**config.mk**
```make
export PLATFORM = asap7
export DESIGN_NAME = random_ca_parity_gen_flat
export DESIGN_NICKNAME = d
export VERILOG_FILES = /design/src/rtl/random_ca_parity_gen_if.sv /design/src/rtl/random_ca_parity_gen.sv /design/src/flat_wrapper.sv
export SDC_FILE = /design/constraint.sdc
export NUM_CORES = 1
export LEC_CHECK = 0
export ABC_AREA = 0
export BUFFER_PORTS_ARGS = -buffer_cell BUFx4_ASAP7_75t_R
export CAP_MARGIN = 30
export CELL_PAD_IN_SITES_DETAIL_PLACEMENT = 1
export CELL_PAD_IN_SITES_GLOBAL_PLACEMENT = 2
export CORE_MARGIN = 2
export CORE_UTILIZATION = 25
export CORNER = BC
export CTS_CLUSTER_SIZE = 12
export DETAILED_ROUTE_END_ITERATION = 16
export PLACE_DENSITY_LB_ADDON = 0.1
export SETUP_SLACK_MARGIN = 40.0
export SYNTH_ARGS = -nofsm -noshare
export SYNTH_HDL_FRONTEND = slang
export SYNTH_SLANG_ARGS = --single-unit
```
**constraint.sdc**
```tcl
# times in ps, capacitances in fF
create_clock -name clk -period 1020 [get_ports clk]
set_input_delay 153 -clock clk [delete_from_list [all_inputs] [get_ports clk]]
set_output_delay 153 -clock clk [all_outputs]
set_load 5 [all_outputs]
```
**src/rtl/random_ca_parity_gen_if.sv**
```systemverilog
// Stream/control bundle for random_ca_parity_gen. The generator drives it
// through the master modport; the consumer drives it through the slave modport.
interface random_ca_parity_gen_if #(
  parameter int Width   = 32,
  parameter int CAWidth = 64
);
  logic               ce;
  logic               seed_load;
  logic [CAWidth-1:0] seed;
  logic               ready;
  logic               valid;
  logic [Width-1:0]   random;
  logic               warm;

  modport master (
    input  ce, seed_load, seed, ready,
    output valid, random, warm
  );

  modport slave (
    output ce, seed_load, seed, ready,
    input  valid, random, warm
  );
endinterface

```
**src/rtl/random_ca_parity_gen.sv**
```systemverilog
// Cellular-automaton random word generator: ring of radius-1 cells, rotating
// rule schedule, warm-up phase and a valid/ready output register.
module random_ca_parity_gen #(
  parameter int                     Width      = 32,
  parameter int                     ParitWidth = 2,
  parameter int                     CAWidth    = Width * ParitWidth,
  parameter int                     RuleCount  = 4,
  parameter logic [RuleCount*8-1:0] RuleTable  = {8'd150, 8'd90, 8'd60, 8'd30},
  parameter int                     RuleHold   = 2,
  parameter int                     WarmUp     = 16,
  parameter logic [CAWidth-1:0]     Seed       = {CAWidth/4{4'b0101}}
) (
  input logic                    clk,
  input logic                    rst,
  random_ca_parity_gen_if.master bus
);

  localparam int HW = (RuleHold > 1) ? $clog2(RuleHold) : 1;
  localparam int RW = (RuleCount > 1) ? $clog2(RuleCount) : 1;
  localparam int WW = (WarmUp > 0) ? $clog2(WarmUp + 1) : 1;
  localparam logic [HW-1:0] HoldLast = HW'(RuleHold - 1);
  localparam logic [RW-1:0] RidxLast = RW'(RuleCount - 1);
  localparam logic [WW-1:0] WarmLast = WW'((WarmUp > 0) ? (WarmUp - 1) : 0);

  typedef enum logic {WARMUP = 1'b0, RUN = 1'b1} state_t;
  localparam state_t StartState = (WarmUp == 0) ? RUN : WARMUP;

  function automatic logic [CAWidth-1:0] ca_step(input logic [CAWidth-1:0] s,
                                                 input logic [7:0]         rule);
    logic [CAWidth-1:0] n;
    n = {CAWidth{1'b0}};
    for (int i = 0; i < CAWidth; i++) begin
      n[i] = rule[{s[(i + 1) % CAWidth], s[i], s[(i + CAWidth - 1) % CAWidth]}];
    end
    return n;
  endfunction

  // Even output bits are inverted so an all-zero parity group never yields a zero word.
  function automatic logic [Width-1:0] fold(input logic [CAWidth-1:0] s);
    logic [Width-1:0] w;
    w = {Width{1'b0}};
    for (int i = 0; i < Width; i++) begin
      w[i] = ((i % 2) == 1) ? (^s[i*ParitWidth +: ParitWidth])
                            : ~(^s[i*ParitWidth +: ParitWidth]);
    end
    return w;
  endfunction

  state_t             state_r, state_nxt_s;
  logic [CAWidth-1:0] ca_r, ca_nxt_s, ca_step_s;
  logic [RW-1:0]      ridx_r, ridx_nxt_s, ridx_step_s;
  logic [HW-1:0]      hold_r, hold_nxt_s, hold_step_s;
  logic [WW-1:0]      wcnt_r, wcnt_nxt_s;
  logic               valid_r, valid_nxt_s;
  logic [Width-1:0]   random_r, random_nxt_s;
  logic [7:0]         rule_s;

  assign rule_s    = RuleTable[32'(ridx_r) * 32'd8 +: 8];
  assign ca_step_s = ca_step(ca_r, rule_s);

  // Rule schedule position after one CA step
  always_comb begin
    hold_step_s = hold_r;
    ridx_step_s = ridx_r;
    if (hold_r == HoldLast) begin
      hold_step_s = {HW{1'b0}};
      if (ridx_r == RidxLast) begin
        ridx_step_s = {RW{1'b0}};
      end else begin
        ridx_step_s = ridx_r + 1'b1;
      end
    end else begin
      hold_step_s = hold_r + 1'b1;
    end
  end

  // Next-state and output-register logic; seed_load overrides everything
  always_comb begin
    state_nxt_s  = state_r;
    ca_nxt_s     = ca_r;
    ridx_nxt_s   = ridx_r;
    hold_nxt_s   = hold_r;
    wcnt_nxt_s   = wcnt_r;
    valid_nxt_s  = valid_r;
    random_nxt_s = random_r;
    if (bus.seed_load) begin
      ca_nxt_s     = (bus.seed == {CAWidth{1'b0}}) ? Seed : bus.seed;
      ridx_nxt_s   = {RW{1'b0}};
      hold_nxt_s   = {HW{1'b0}};
      wcnt_nxt_s   = {WW{1'b0}};
      valid_nxt_s  = 1'b0;
      random_nxt_s = {Width{1'b0}};
      state_nxt_s  = StartState;
    end else begin
      case (state_r)
        WARMUP: begin
          if (bus.ce) begin
            ca_nxt_s   = ca_step_s;
            ridx_nxt_s = ridx_step_s;
            hold_nxt_s = hold_step_s;
            wcnt_nxt_s = wcnt_r + 1'b1;
            state_nxt_s = (wcnt_r == WarmLast) ? RUN : WARMUP;
          end else begin
            state_nxt_s = WARMUP;
          end
        end
        RUN: begin
          if (!valid_r || bus.ready) begin
            if (bus.ce) begin
              random_nxt_s = fold(ca_r);
              valid_nxt_s  = 1'b1;
              ca_nxt_s     = ca_step_s;
              ridx_nxt_s   = ridx_step_s;
              hold_nxt_s   = hold_step_s;
            end else begin
              valid_nxt_s = 1'b0;
            end
          end else begin
            valid_nxt_s = valid_r;
          end
        end
        default: begin
          state_nxt_s = StartState;
        end
      endcase
    end
  end

  // State and output registers
  always_ff @(posedge clk or posedge rst) begin
    if (rst) begin
      state_r  <= StartState;
      ca_r     <= Seed;
      ridx_r   <= {RW{1'b0}};
      hold_r   <= {HW{1'b0}};
      wcnt_r   <= {WW{1'b0}};
      valid_r  <= 1'b0;
      random_r <= {Width{1'b0}};
    end else begin
      state_r  <= state_nxt_s;
      ca_r     <= ca_nxt_s;
      ridx_r   <= ridx_nxt_s;
      hold_r   <= hold_nxt_s;
      wcnt_r   <= wcnt_nxt_s;
      valid_r  <= valid_nxt_s;
      random_r <= random_nxt_s;
    end
  end

  assign bus.valid  = valid_r;
  assign bus.random = random_r;
  assign bus.warm   = (state_r == WARMUP);

endmodule

```
**src/flat_wrapper.sv**
```systemverilog
// flat-port wrapper written by rule: the top's interface ports become plain ports
module random_ca_parity_gen_flat 
#(
  parameter int                     Width      = 32,
  parameter int                     ParitWidth = 2,
  parameter int                     CAWidth    = Width * ParitWidth,
  parameter int                     RuleCount  = 4,
  parameter logic [RuleCount*8-1:0] RuleTable  = {8'd150, 8'd90, 8'd60, 8'd30},
  parameter int                     RuleHold   = 2,
  parameter int                     WarmUp     = 16,
  parameter logic [CAWidth-1:0]     Seed       = {CAWidth/4{4'b0101}}
)
  (clk, rst, bus_ce, bus_seed_load, bus_seed, bus_ready, bus_valid, bus_random, bus_warm);
  random_ca_parity_gen_if #(.Width(Width), .CAWidth(CAWidth)) bus_i ();
  input logic clk;
  input logic rst;
  input wire logic [$bits(bus_i.ce)-1:0] bus_ce;
  input wire logic [$bits(bus_i.seed_load)-1:0] bus_seed_load;
  input wire logic [$bits(bus_i.seed)-1:0] bus_seed;
  input wire logic [$bits(bus_i.ready)-1:0] bus_ready;
  output wire logic [$bits(bus_i.valid)-1:0] bus_valid;
  output wire logic [$bits(bus_i.random)-1:0] bus_random;
  output wire logic [$bits(bus_i.warm)-1:0] bus_warm;
  assign bus_i.ce = bus_ce;
  assign bus_i.seed_load = bus_seed_load;
  assign bus_i.seed = bus_seed;
  assign bus_i.ready = bus_ready;
  assign bus_valid = bus_i.valid;
  assign bus_random = bus_i.random;
  assign bus_warm = bus_i.warm;
  random_ca_parity_gen #(.Width(Width), .ParitWidth(ParitWidth), .CAWidth(CAWidth), .RuleCount(RuleCount), .RuleTable(RuleTable), .RuleHold(RuleHold), .WarmUp(WarmUp), .Seed(Seed)) u_core (.clk(clk), .rst(rst), .bus(bus_i));
endmodule
```
* Yosys cells after proc, flatten, opt, wreduce, memory -nomap -nowiden
Cells that the tools add are included. W data, S select, Z words.
Word-level totals: word-level logic and storage cells 296, bits in registers 106, bits of input ports 69
Cells by class: $add $sub $neg 3, eq/ne operators 4, $lt $le $gt $ge 64, reduce and logical (&&, ||, !) cells 41, shift-type cells 1, bitwise operators 17, multiplexer cells 159
Operator list (count):
- $lt A3 B4 Y1 const B | 64
- $mux W64 | 4
- $bmux W1 S3 | 64
- $mux W32 | 4
- $pmux W64 S2 | 1
- $mux W1 | 76
- $logic_not A64 Y1 | 1
- $reduce_xor A2 Y1 | 32
- $shiftx A32 B6 Y8 const A | 1
- $not A1 Y1 | 17
- $mux W5 | 3
- $mux W2 | 5
- $reduce_bool A2 Y1 | 3
- $add A5 B1 Y5 const B | 1
- $eq A5 B4 Y1 const B | 1
- $pmux W2 S2 | 1
- $reduce_and A2 Y1 | 2
- $ne A3 B3 Y1 const B | 1
- $reduce_and A3 Y1 | 1
- $add A2 B1 Y2 const B | 1
- $eq A2 B2 Y1 const B | 1
- $ne A2 B2 Y1 const B | 1
- $pmux W1 S2 | 1
- $add A1 B1 Y1 const B | 1
- other kinds (2) | 2

* Logic depth before layout (Yosys ltp)
Gate-level depths: netlist of the first run.
word-level depth 7, gate-level depth with buffers 7

* Worst setup path after synthesis of the first run
OpenSTA, ideal clock, no wires.
path kind input to register, start input bus_seed[18], end register u_core.ca_r[0], stages on the path 6, setup time 14.8 ps, arrival time 303.3 ps, path slack 701.9 ps, cells stage by stage OR4x1 -> OR5x1 -> OR4x1 -> OAI21x1 -> BUFx6f -> OA222x2
Between the ends: longest elaborated chain between the ends 3
Ends and longest elaborated chain:
- start: declaration | line flat_wrapper.sv:19 | input wire logic [$bits(bus_i.seed)-1:0] bus_seed;
- $logic_not A64 Y1 | line random_ca_parity_gen.sv:87 | ca_nxt_s = (bus.seed == {CAWidth{1'b0}}) ? Seed : bus.seed;
- $mux W64 | line random_ca_parity_gen.sv:87
- $mux W64 | line random_ca_parity_gen.sv:86 | if (bus.seed_load) begin
- end signal: assignment | line random_ca_parity_gen.sv:141 | ca_r <= ca_nxt_s;
- end: declaration | line random_ca_parity_gen.sv:50 | logic [CAWidth-1:0] ca_r, ca_nxt_s, ca_step_s;
Every way passes these cells. A chain may end at the register's enable or synchronous reset.

* Worst setup path after layout of the first run
start input bus_seed_load, end register u_core.ca_r[10]
Between the ends: longest elaborated chain between the ends 1
Ends and longest elaborated chain:
- start: declaration | line flat_wrapper.sv:18 | input wire logic [$bits(bus_i.seed_load)-1:0] bus_seed_load;
- $ne A3 B3 Y1 (no source line) or $mux W64 (tied branches)
Several ways; a longest one is shown, not always the timed one.

==> metrics.txt, run 1 <==
result of the run finished clean; net switching component of the power 0.167 mW; final net count a little under 1k; kind of capture point of the worst setup path flop; maximum vdd ir drop 1.00 mV; commonest cells after routing, fill and taps aside AO21x1_ASAP7_75t_R, BUFx4_ASAP7_75t_R, DFFASRHQNx1_ASAP7_75t_R, TIEHIx1_ASAP7_75t_R, INVx1_ASAP7_75t_R; unrepaired setup endpoints after global routing false; Crit Path Category input port to flop; starting density of the core between 20% and 30%; largest buffer count on any clock path 2; Overflow after GRT 0; unique cell type count in the Yosys netlist 25; sequential element share of the synthesized area about 37%; number of slew-limit violations in the final report 0; Core Box Area 424 um2; Tightest Hold Check Type flop to flop; combinational share of power 42.8%; final hold viol count 0; H-Tree Depth 3; startpoint of the worst setup timing path bus_seed_load; min cycle time layout 377 ps; weighted congestion reported at the end of routability-driven placement approximately 0.54; post-CTS clock slew at the launch and capture registers of the worst setup and hold paths around 22 ps; source-to-sink clock delay at the later pin of the worst-skew pair roughly 54 ps; Reg power frac 37.0%; Net Sw Frac approximately a third; post-synthesis cell type with the largest combined area DFFASRHQNx1_ASAP7_75t_R; Cell Int Power 0.309 mW; Final HPWL DP 2150 um; share of Yosys cell area claimed by the top area cell type a little under two fifths; worst min-delay path startpoint u_core.bus.random[11]; maximum clock rate around 2700 MHz; height of the chip ~25 um; Die Span X roughly 25 um; Crit path required time between 1000 and 1500 ps; slew margin rel. 37.5%; I/O pin count about 100; CP Max Fanout slightly above 40; quantity of gates resized following cts 0; Max-cap violations 0; post-detailed-routing wire length roughly 3300 um; transition time of the tightest slew-check pin around 200 ps; worst hold slack after final layout a little under 40 ps; Avg Synthesized Cell Area 0.146 um2; count of synthesis-stage warnings from yosys 1; M2 wire length around 1500 um; ranking of synthesized cells by area DFFASRHQNx1_ASAP7_75t_R, XNOR2x2_ASAP7_75t_R, AO21x1_ASAP7_75t_R; Clk network pwr share 20.2%; pwr dens between 3000 and 4000 nW/um2; clock tree from TritonCTS done; startpoint kind of the worst setup timing path input port; average wire per cell in the routed design between 3 and 4 um; drt pass-1 iters 4; total inserted antenna cells 0; number of instances in the synthesized netlist roughly 740; final cell area excluding filler cells about 130 um2; number of flip-flops and latches in the synthesized netlist ~110; Starting DRT DRC Count 180; total of buffers placed on input and output ports around 100; area of the die between 600 and 700 um2; final-report setup violation count 0; pin count of the biggest net entering global routing 67; Leak about 60 nW; share of flip-flops with an asynchronous set or reset 100%; summed instance area of the synthesized netlist 108 um2; antenna-violating nets left 0; worst clock skew about 4.6 ps; via count of the first global-routing pass ~7.4k; cell count after placement between 1k and 1.5k; placed cell area about 120 um2; final standard cell utilization of the core about 30%; commonest non-fill, non-tap cell in the layout AO21x1_ASAP7_75t_R; floorplan row count 76; sum of negative setup slack 0 ps; M4 layer wire length in the routed design ~180 um; first-pass GRT wire length about 4800 um; Routed M3 length 1520 um; total routing resource utilization after global routing about 6.4%; main flop type after synthesis DFFASRHQNx1_ASAP7_75t_R; average vias per placed instance 7.58; detailed-route via count between 8k and 9k; buffer count from post-CTS setup fixing 0; ratio of cells with drive above 1 in the final layout 29.4%; post-synthesis to final-layout area growth 17.4%; Post-CTS Hold Fix Bufs 0; Final Non-Filler Cells 1066; Crit path arrival time approximately 420 ps; clk root buf BUFx4_ASAP7_75t_R; number of CTS-inserted buffers 9; clk sinks about 110; DRC errors left 0; RR Startpoint u_core.state_r; ratio of final minimum period to clock period 36.9%
state kept, by name, indices dropped and copies added (netlist names):
name and flops:
u_core.state_r 1, u_core.ridx_r 2, u_core.wcnt_r 5, u_core.bus.random 32
u_core.hold_r 1, u_core.bus.valid 1, u_core.ca_r 64
synth_stat cells, drive strengths merged, types with 11 or more instances:
cell,n
OAI22,32
OA222,32
XOR2,18
AO22,64
AO21,133
OR4,11
DFFASRHQN,106
XNOR2,81
BUF,56
AO221,32
NOR2,34
INV,104
power groups by stage:
stage	logic, mW	registers, mW	clock network (mW)
after floorplan	0.177	0.174	0
after global placement	0.202	0.181	0
after detailed placement	0.203	0.180	0
after CTS	0.203	0.176	0.0999
after global routing	0.212	0.179	0.104
final	0.204	0.176	0.0961
cell type report:
| class | count | area, um2 |
|---|---|---|
| tie | 106 | 4.64 |
| timing repair buffer | 112 | 12.1 |
| tap | 152 | 4.43 |
| inverter | 104 | 4.61 |
| sequential | 106 | 40.2 |
| clock inverter | 1 | 0.0729 |
| fill | 2236 | 298 |
| clock buffer | 14 | 1.71 |
| multi-input combinational | 471 | 58.5 |
stage by stage:
step | worst slack (ps) | total power, mW
6_report | 643 | 0.475
5_1_grt | 635 | 0.495
4_1_cts | 618 | 0.480
3_5_place_dp | 559 | 0.383
3_3_place_gp | 557 | 0.383
2_1_floorplan | 555 | 0.351
critical path: stages:
cell and delay (ps):
BUFx4_ASAP7_75t_R 34, AO21x2_ASAP7_75t_R 64, NAND2x1_ASAP7_75t_R 79, BUFx10_ASAP7_75t_R 36, OA222x2_ASAP7_75t_R 29
cell families (layout without fill, tap and decap cells):
group,after synthesis,after routing,share of synthesized area [%]
buf+inv,160,231,8.23
flops,106,106,37.4
xor+xnor,99,99,14.8
simple gates,72,72,6.32
other cells,1,106,0.0407
compound gates,300,300,33.3
layer usage:
| metal | up-vias | part of all wire, % | GRT usage [%] |
|---|---|---|---|
| M1 | 2906 | - | - |
| M2 | 4855 | 45 | 15.3 |
| M3 | 260 | 46 | 12.1 |
| M4 | 57 | 5.5 | 1.99 |
| M5 | 2 | 2.8 | 1.58 |
| M6 | 2 | 0 | 0 |
| M7 | - | 0 | 0 |
final timing paths:
path	endpoint	slack [ps]	depth (start not counted)
hold reg to reg	u_core.bus.random[11]	39	1
hold / removal	u_core.bus.random[11]	39	1
min in group asynchronous	u_core.bus.random[15]	110	2
setup reg to reg	u_core.ca_r[10]	712	5
setup / recovery	u_core.ca_r[10]	643	5
max in group asynchronous	u_core.ca_r[52]	808	4
No activity file was read; power rests on OpenSTA's default activity.
==> run 2, diff against run 1 <==
==> constraint.sdc (replaced) <==
# times in ps, capacitances in fF
create_clock -name clk -period 340 [get_ports clk]
set_input_delay 51 -clock clk [delete_from_list [all_inputs] [get_ports clk]]
set_output_delay 51 -clock clk [all_outputs]
set_load 5 [all_outputs]
==> run 2 against run 1 <==
Compared with the run above:
- via count up 1.0%
- non-clock buffer count is 7 higher
- clock skew increased by 0.078 ps
- core utilization increased by 0.12 points
- critical endpoint is now u_core.bus.random[4]
- largest cell class unchanged
==> metrics.txt, run 2 (synthesis gave the netlist of run 1 again) <==
Seq. cell area about 40 um2; ratio of cells with drive above 1 in the final layout 30.0%; average vias per placed instance roughly 7.6; source-to-sink clock delay at the later pin of the worst-skew pair about 54 ps; via count of the first global-routing pass 7585; number of slew-limit violations in the final report 0; R2R Path End u_core.bus.random[4]; area of the die slightly above 600 um2; total inserted antenna cells 0; commonest non-fill, non-tap cell in the layout AO21x1_ASAP7_75t_R; maximum vdd ir drop between 3 and 4 mV; maximum clock rate slightly above 4000 MHz; capture point of the worst path u_core.bus.random[4]; Tightest Hold Check Type input port to flop; kind of capture point of the worst setup path flop; total of buffers placed on input and output ports roughly 100; Post-CTS Hold Fix Bufs 0; Max-cap violations 0; total routing resource utilization after global routing around 6.5%; height of the chip ~25 um; max FFs per register 64; logic depth of the worst register-to-register path 5; Starting DRT DRC Count 139; post-CTS clock slew at the launch and capture registers of the worst setup and hold paths approximately 25 ps; final net count ~990; weighted congestion reported at the end of routability-driven placement between 0.5 and 0.6; Crit path required time 379 ps; number of filler cells placed in the layout 2256; final-report setup violation count 0; antenna-violating nets left 0; drt pass-1 iters 4; multi-input logic area between 50 and 60 um2; largest buffer count on any clock path 2; Crit Path Category flop to flop; slew margin rel. 57.5%; post-synthesis to final-layout area growth 17.9%; post-detailed-routing wire length ~3300 um; detailed-route via count 8165; transition time of the tightest slew-check pin roughly 140 ps; top register by number of flip-flops u_core.ca_r; sum of negative setup slack 0 ps; worst clock skew 4.69 ps; result of the run finished clean; average wire per cell in the routed design between 3 and 4 um; Crit path arrival time between 200 and 300 ps; Final HPWL DP approximately 2200 um; first-pass GRT wire length slightly below 5000 um; Overflow after GRT 0; Leak 61.4 nW; floorplan row count 76; Die Span X around 25 um; unrepaired setup endpoints after global routing false; clk sinks 106; H-Tree Depth 3; quantity of gates resized following cts 0; clock tree from TritonCTS done; worst setup slack for register-to-register paths around 96 ps; buffer count from post-CTS setup fixing 0; final hold viol count 0; clk root buf BUFx4_ASAP7_75t_R; min cycle time layout 244 ps; final standard cell utilization of the core between 20% and 30%; CP Max Fanout 20; starting density of the core between 20% and 30%; I/O pin count a little over 100; ratio of final minimum period to clock period between 70% and 80%; RR Startpoint u_core.state_r; number of CTS-inserted buffers 9; pwr dens 11500 nW/um2; Core Box Area about 420 um2; startpoint kind of the worst setup timing path flop; commonest cells after routing, fill and taps aside AO21x1_ASAP7_75t_R, BUFx4_ASAP7_75t_R, DFFASRHQNx1_ASAP7_75t_R, TIEHIx1_ASAP7_75t_R, INVx1_ASAP7_75t_R; DRC errors left 0; pin count of the biggest net entering global routing ~70; startpoint of the worst setup timing path u_core.state_r
[run 2: metrics by stage]
| stage | hold WS (ps) | total power, mW | worst slack [ps] | instance area, um2 | cells |
|---|---|---|---|---|---|
| after floorplan | 37.3 | 1.05 | 124 | 112 | 843 |
| after global placement | 38.4 | 1.15 | 56.7 | 125 | 1058 |
| after detailed placement | 38.5 | 1.15 | 56.7 | 125 | 1058 |
| after CTS | 8.64 | 1.47 | 97.7 | 127 | 1074 |
| after global routing | 7.27 | 1.51 | 86.3 | 127 | 1074 |
| final | 12.4 | 1.45 | 95.7 | 127 | 1074 |
[run 2: how the worst min path moves through the flow]
stage | start | endpoint | depth (start not counted) | slack (ps)
after floorplan | u_core.bus.random[11] | u_core.bus.random[11] | 1 | 37
after global placement | u_core.bus.random[27] | u_core.bus.random[27] | 1 | 38
after detailed placement | u_core.bus.random[25] | u_core.bus.random[25] | 1 | 39
after CTS | bus_seed_load | u_core.bus.valid | 2 | 9
after global routing | bus_seed_load | u_core.bus.valid | 2 | 7
final | bus_seed_load | u_core.bus.valid | 2 | 12
[run 2: layer usage]
layer,up-vias,GRT usage [%],wire (um)
M3,315,12.3,1530
M4,67,2.24,203
M7,-,0,0
M6,0,0,0
M2,4862,15.6,1490
M1,2921,-,-
M5,0,1.41,90
[run 2: power by group]
| part | total, mW | internal [mW] | switching [mW] |
|---|---|---|---|
| logic | 0.610 | 0.383 | 0.227 |
| registers | 0.527 | 0.416 | 0.112 |
| clock network | 0.315 | 0.153 | 0.162 |
| total | 1.45 | 0.952 | 0.500 |
[run 2: critical path, cell delays in order (launching register included)]
cell and delay, ps:
DFFASRHQNx1_ASAP7_75t_R 58, INVx1_ASAP7_75t_R 17, OA211x2_ASAP7_75t_R 33, OR2x2_ASAP7_75t_R 52, BUFx6f_ASAP7_75t_R 35, OAI22x1_ASAP7_75t_R 15
[run 2: layout make-up]
type / count / area share [%]
Sequential cell: 106 / 31.7
Inverter: 104 / 3.64
Multi-Input combinational cell: 471 / 46.1
Timing Repair Buffer: 119 / 9.71
Clock buffer: 16 / 1.66
Tie cell: 106 / 3.66
Tap cell: 152 / 3.50
==> run 3, diff against run 2 <==
==> constraint.sdc (replaced) <==
# times in ps, capacitances in fF
create_clock -name clk -period 220 [get_ports clk]
set_input_delay 33 -clock clk [delete_from_list [all_inputs] [get_ports clk]]
set_output_delay 33 -clock clk [all_outputs]
set_load 5 [all_outputs]
==> run 3 against run 2 <==
Compared with the run above:
- sequential power grew 55%
- critical path depth grew 2
- combinational power grew 67%
- via count grew 7.1%
- non-clock buffer count grew 109
- hold slack lost 8.3 ps
- setup slack lost 70 ps
- final cell count grew 10%
==> metrics.txt, run 3 (synthesis gave the netlist of run 1 again) <==
result of the run finished clean; CP max-delay cell DFFASRHQNx1_ASAP7_75t_R; clock tree from TritonCTS done; first-pass GRT wire length approximately 5300 um; Reg power frac 35.5%; Die Span X approximately 25 um; number of CTS-inserted buffers 9; chain of cells forming the critical path BUFx3, BUFx6f, BUFx6f, AO21x1, AO22x1, XNOR2x2, AO221x1; startpoint kind of the worst setup timing path flop; minimum setup slack after placement -7.38 ps; floorplan row count 76; transition time of the tightest slew-check pin between 60 and 70 ps; clk root buf BUFx4_ASAP7_75t_R; post-CTS clock slew at the launch and capture registers of the worst setup and hold paths about 23 ps; Net Sw Frac 35.2%; Leak approximately 75 nW; ratio of final minimum period to clock period roughly nine tenths; maximum clock rate between 5000 and 6000 MHz; Clk network pwr share 19.9%; slew margin rel. between 70 and 80%; Tightest Hold Check Type input port to async pin; post-detailed-routing wire length between 3000 and 4000 um; final net count between 1k and 1.5k; total routing resource utilization after global routing 7.00%; commonest cells after routing, fill and taps aside AO21x1_ASAP7_75t_R, BUFx4_ASAP7_75t_R, DFFASRHQNx1_ASAP7_75t_R, TIEHIx1_ASAP7_75t_R, INVx1_ASAP7_75t_R; min cycle time layout approximately 190 ps; combinational share of power 44.5%; starting density of the core between 20% and 30%; Overflow after GRT 0; DRC errors left 0; clk sinks ~110; cell count after placement approximately 1.1k; number of slew-limit violations in the final report 0; Crit path required time between 200 and 300 ps; number of filler cells placed in the layout 2347; height of the chip 24.7 um; top register by number of flip-flops u_core.ca_r; drt pass-1 iters 4; unrepaired setup endpoints after global routing true; final-report setup violation count 0; Final Non-Filler Cells ~1.2k; Final HPWL DP approximately 2400 um; kind of capture point of the worst setup path flop; average vias per placed instance ~7.4; area of the die 612 um2; Crit Path Category flop to flop; maximum vdd ir drop 5.16 mV; antenna-violating nets left 0; via count of the first global-routing pass ~8.1k; Max-cap violations 0; I/O pin count ~100; commonest non-fill, non-tap cell in the layout AO21x1_ASAP7_75t_R; net switching component of the power just over 0.8 mW; Crit path arrival time 234 ps; pin count of the biggest net entering global routing 36; pwr dens roughly 17000 nW/um2; critical path's top delay family compound AO/OA/AOI/OAI gates; detailed-route via count ~8.7k; post-synthesis to final-layout area growth 29.3%; Cell Int Power about 1.5 mW; Crit path top cell by count BUFx6f_ASAP7_75t_R; source-to-sink clock delay at the later pin of the worst-skew pair around 55 ps; Starting DRT DRC Count ~220; final hold viol count 0; average wire per cell in the routed design 3.13 um; crit path buf inv count 3; worst-case setup margin in the final layout 25.8 ps; CP max stage delay ~46 ps; total inserted antenna cells 0; largest buffer count on any clock path 2; final standard cell utilization of the core about 33%; total of buffers placed on input and output ports 102; worst clock skew 4.81 ps; weighted congestion reported at the end of routability-driven placement 0.534; CP Max Fanout 18; ratio of cells with drive above 1 in the final layout a little under two fifths; max FFs per register 64; H-Tree Depth 3; Core Box Area about 420 um2
[run 3: cell types whose count changed in the layout (fill, tap and decap cells not counted), sizes merged]
cell / before / now
BUF: 135 / 242
INV: 104 / 105
[run 3: cell type report]
type / count / area, um2 / area share [%]
Sequential cell: 106 / 40.2 / 28.9
Tie cell: 106 / 4.64 / 3.33
Multi-Input combinational cell: 471 / 58.8 / 42.3
Tap cell: 152 / 4.43 / 3.19
Inverter: 104 / 4.72 / 3.40
Clock inverter: 1 / 0.0729 / 0.0524
Clock buffer: 14 / 1.75 / 1.26
Timing Repair Buffer: 228 / 24.4 / 17.6
[run 3: power groups by stage]
stage          logic, mW  registers, mW  clock network [mW]
2_1_floorplan      0.829          0.803                   0
3_3_place_gp       0.955          0.837                   0
3_5_place_dp       0.953          0.834                   0
5_1_grt             1.07          0.830               0.492
4_1_cts             1.01          0.817               0.472
6_report            1.02          0.817               0.458
[run 3: path summary, 6_finish.rpt]
check,from,end,slack (ps),cells after the start
worst max register to register,u_core.ridx_r[0],u_core.ca_r[61],26,7
worst min register to register,u_core.bus.random[8],u_core.bus.random[8],38,1
max in group asynchronous,rst,u_core.bus.random[0],132,5
worst max-delay path,u_core.ridx_r[0],u_core.ca_r[61],26,7
min in group clk,bus_seed[2],u_core.ca_r[2],5,2
worst min-delay path,rst,u_core.bus.random[15],4,3
[run 3: worst register-to-register path, stage by stage, from the launching register on]
cell	delay, ps
DFFASRHQNx1_ASAP7_75t_R	46
BUFx3_ASAP7_75t_R	17
BUFx6f_ASAP7_75t_R	16
BUFx6f_ASAP7_75t_R	23
AO21x1_ASAP7_75t_R	20
AO22x1_ASAP7_75t_R	20
XNOR2x2_ASAP7_75t_R	21
AO221x1_ASAP7_75t_R	17
[run 3: per-layer routing]
layer,track usage [%],vias up,routed length [um],part of all wire [%]
M7,0,-,0,0
M6,0,0,0,0
M5,1.73,0,106,2.9
M4,1.89,72,211,5.7
M3,13.9,359,1790,48
M2,16.6,5179,1600,43
M1,-,3138,-,-
[run 3: repair_timing]
action                                 4_1_cts  5_1_grt
resized for setup                           50       29
gates cloned                                 7        6
hold buffers                                60        0
endpoints found under the hold margin       73        0
pin swaps                                    1        3
setup endpoints to repair                   89       92
setup buffers                                6        9
[run 3: through the flow]
| stage | power [mW] | TNS, ps | hold slack (ps) | cell area (um2) |
|---|---|---|---|---|
| finish | 2.30 | 0 | 4.09 | 139 |
| global route | 2.39 | 0 | 0.332 | 139 |
| detailed placement | 1.79 | -194 | 37.5 | 127 |
| CTS | 2.30 | 0 | 0.384 | 137 |
| floorplan | 1.63 | 0 | 35.4 | 113 |
| global placement | 1.79 | -179 | 37.4 | 127 |
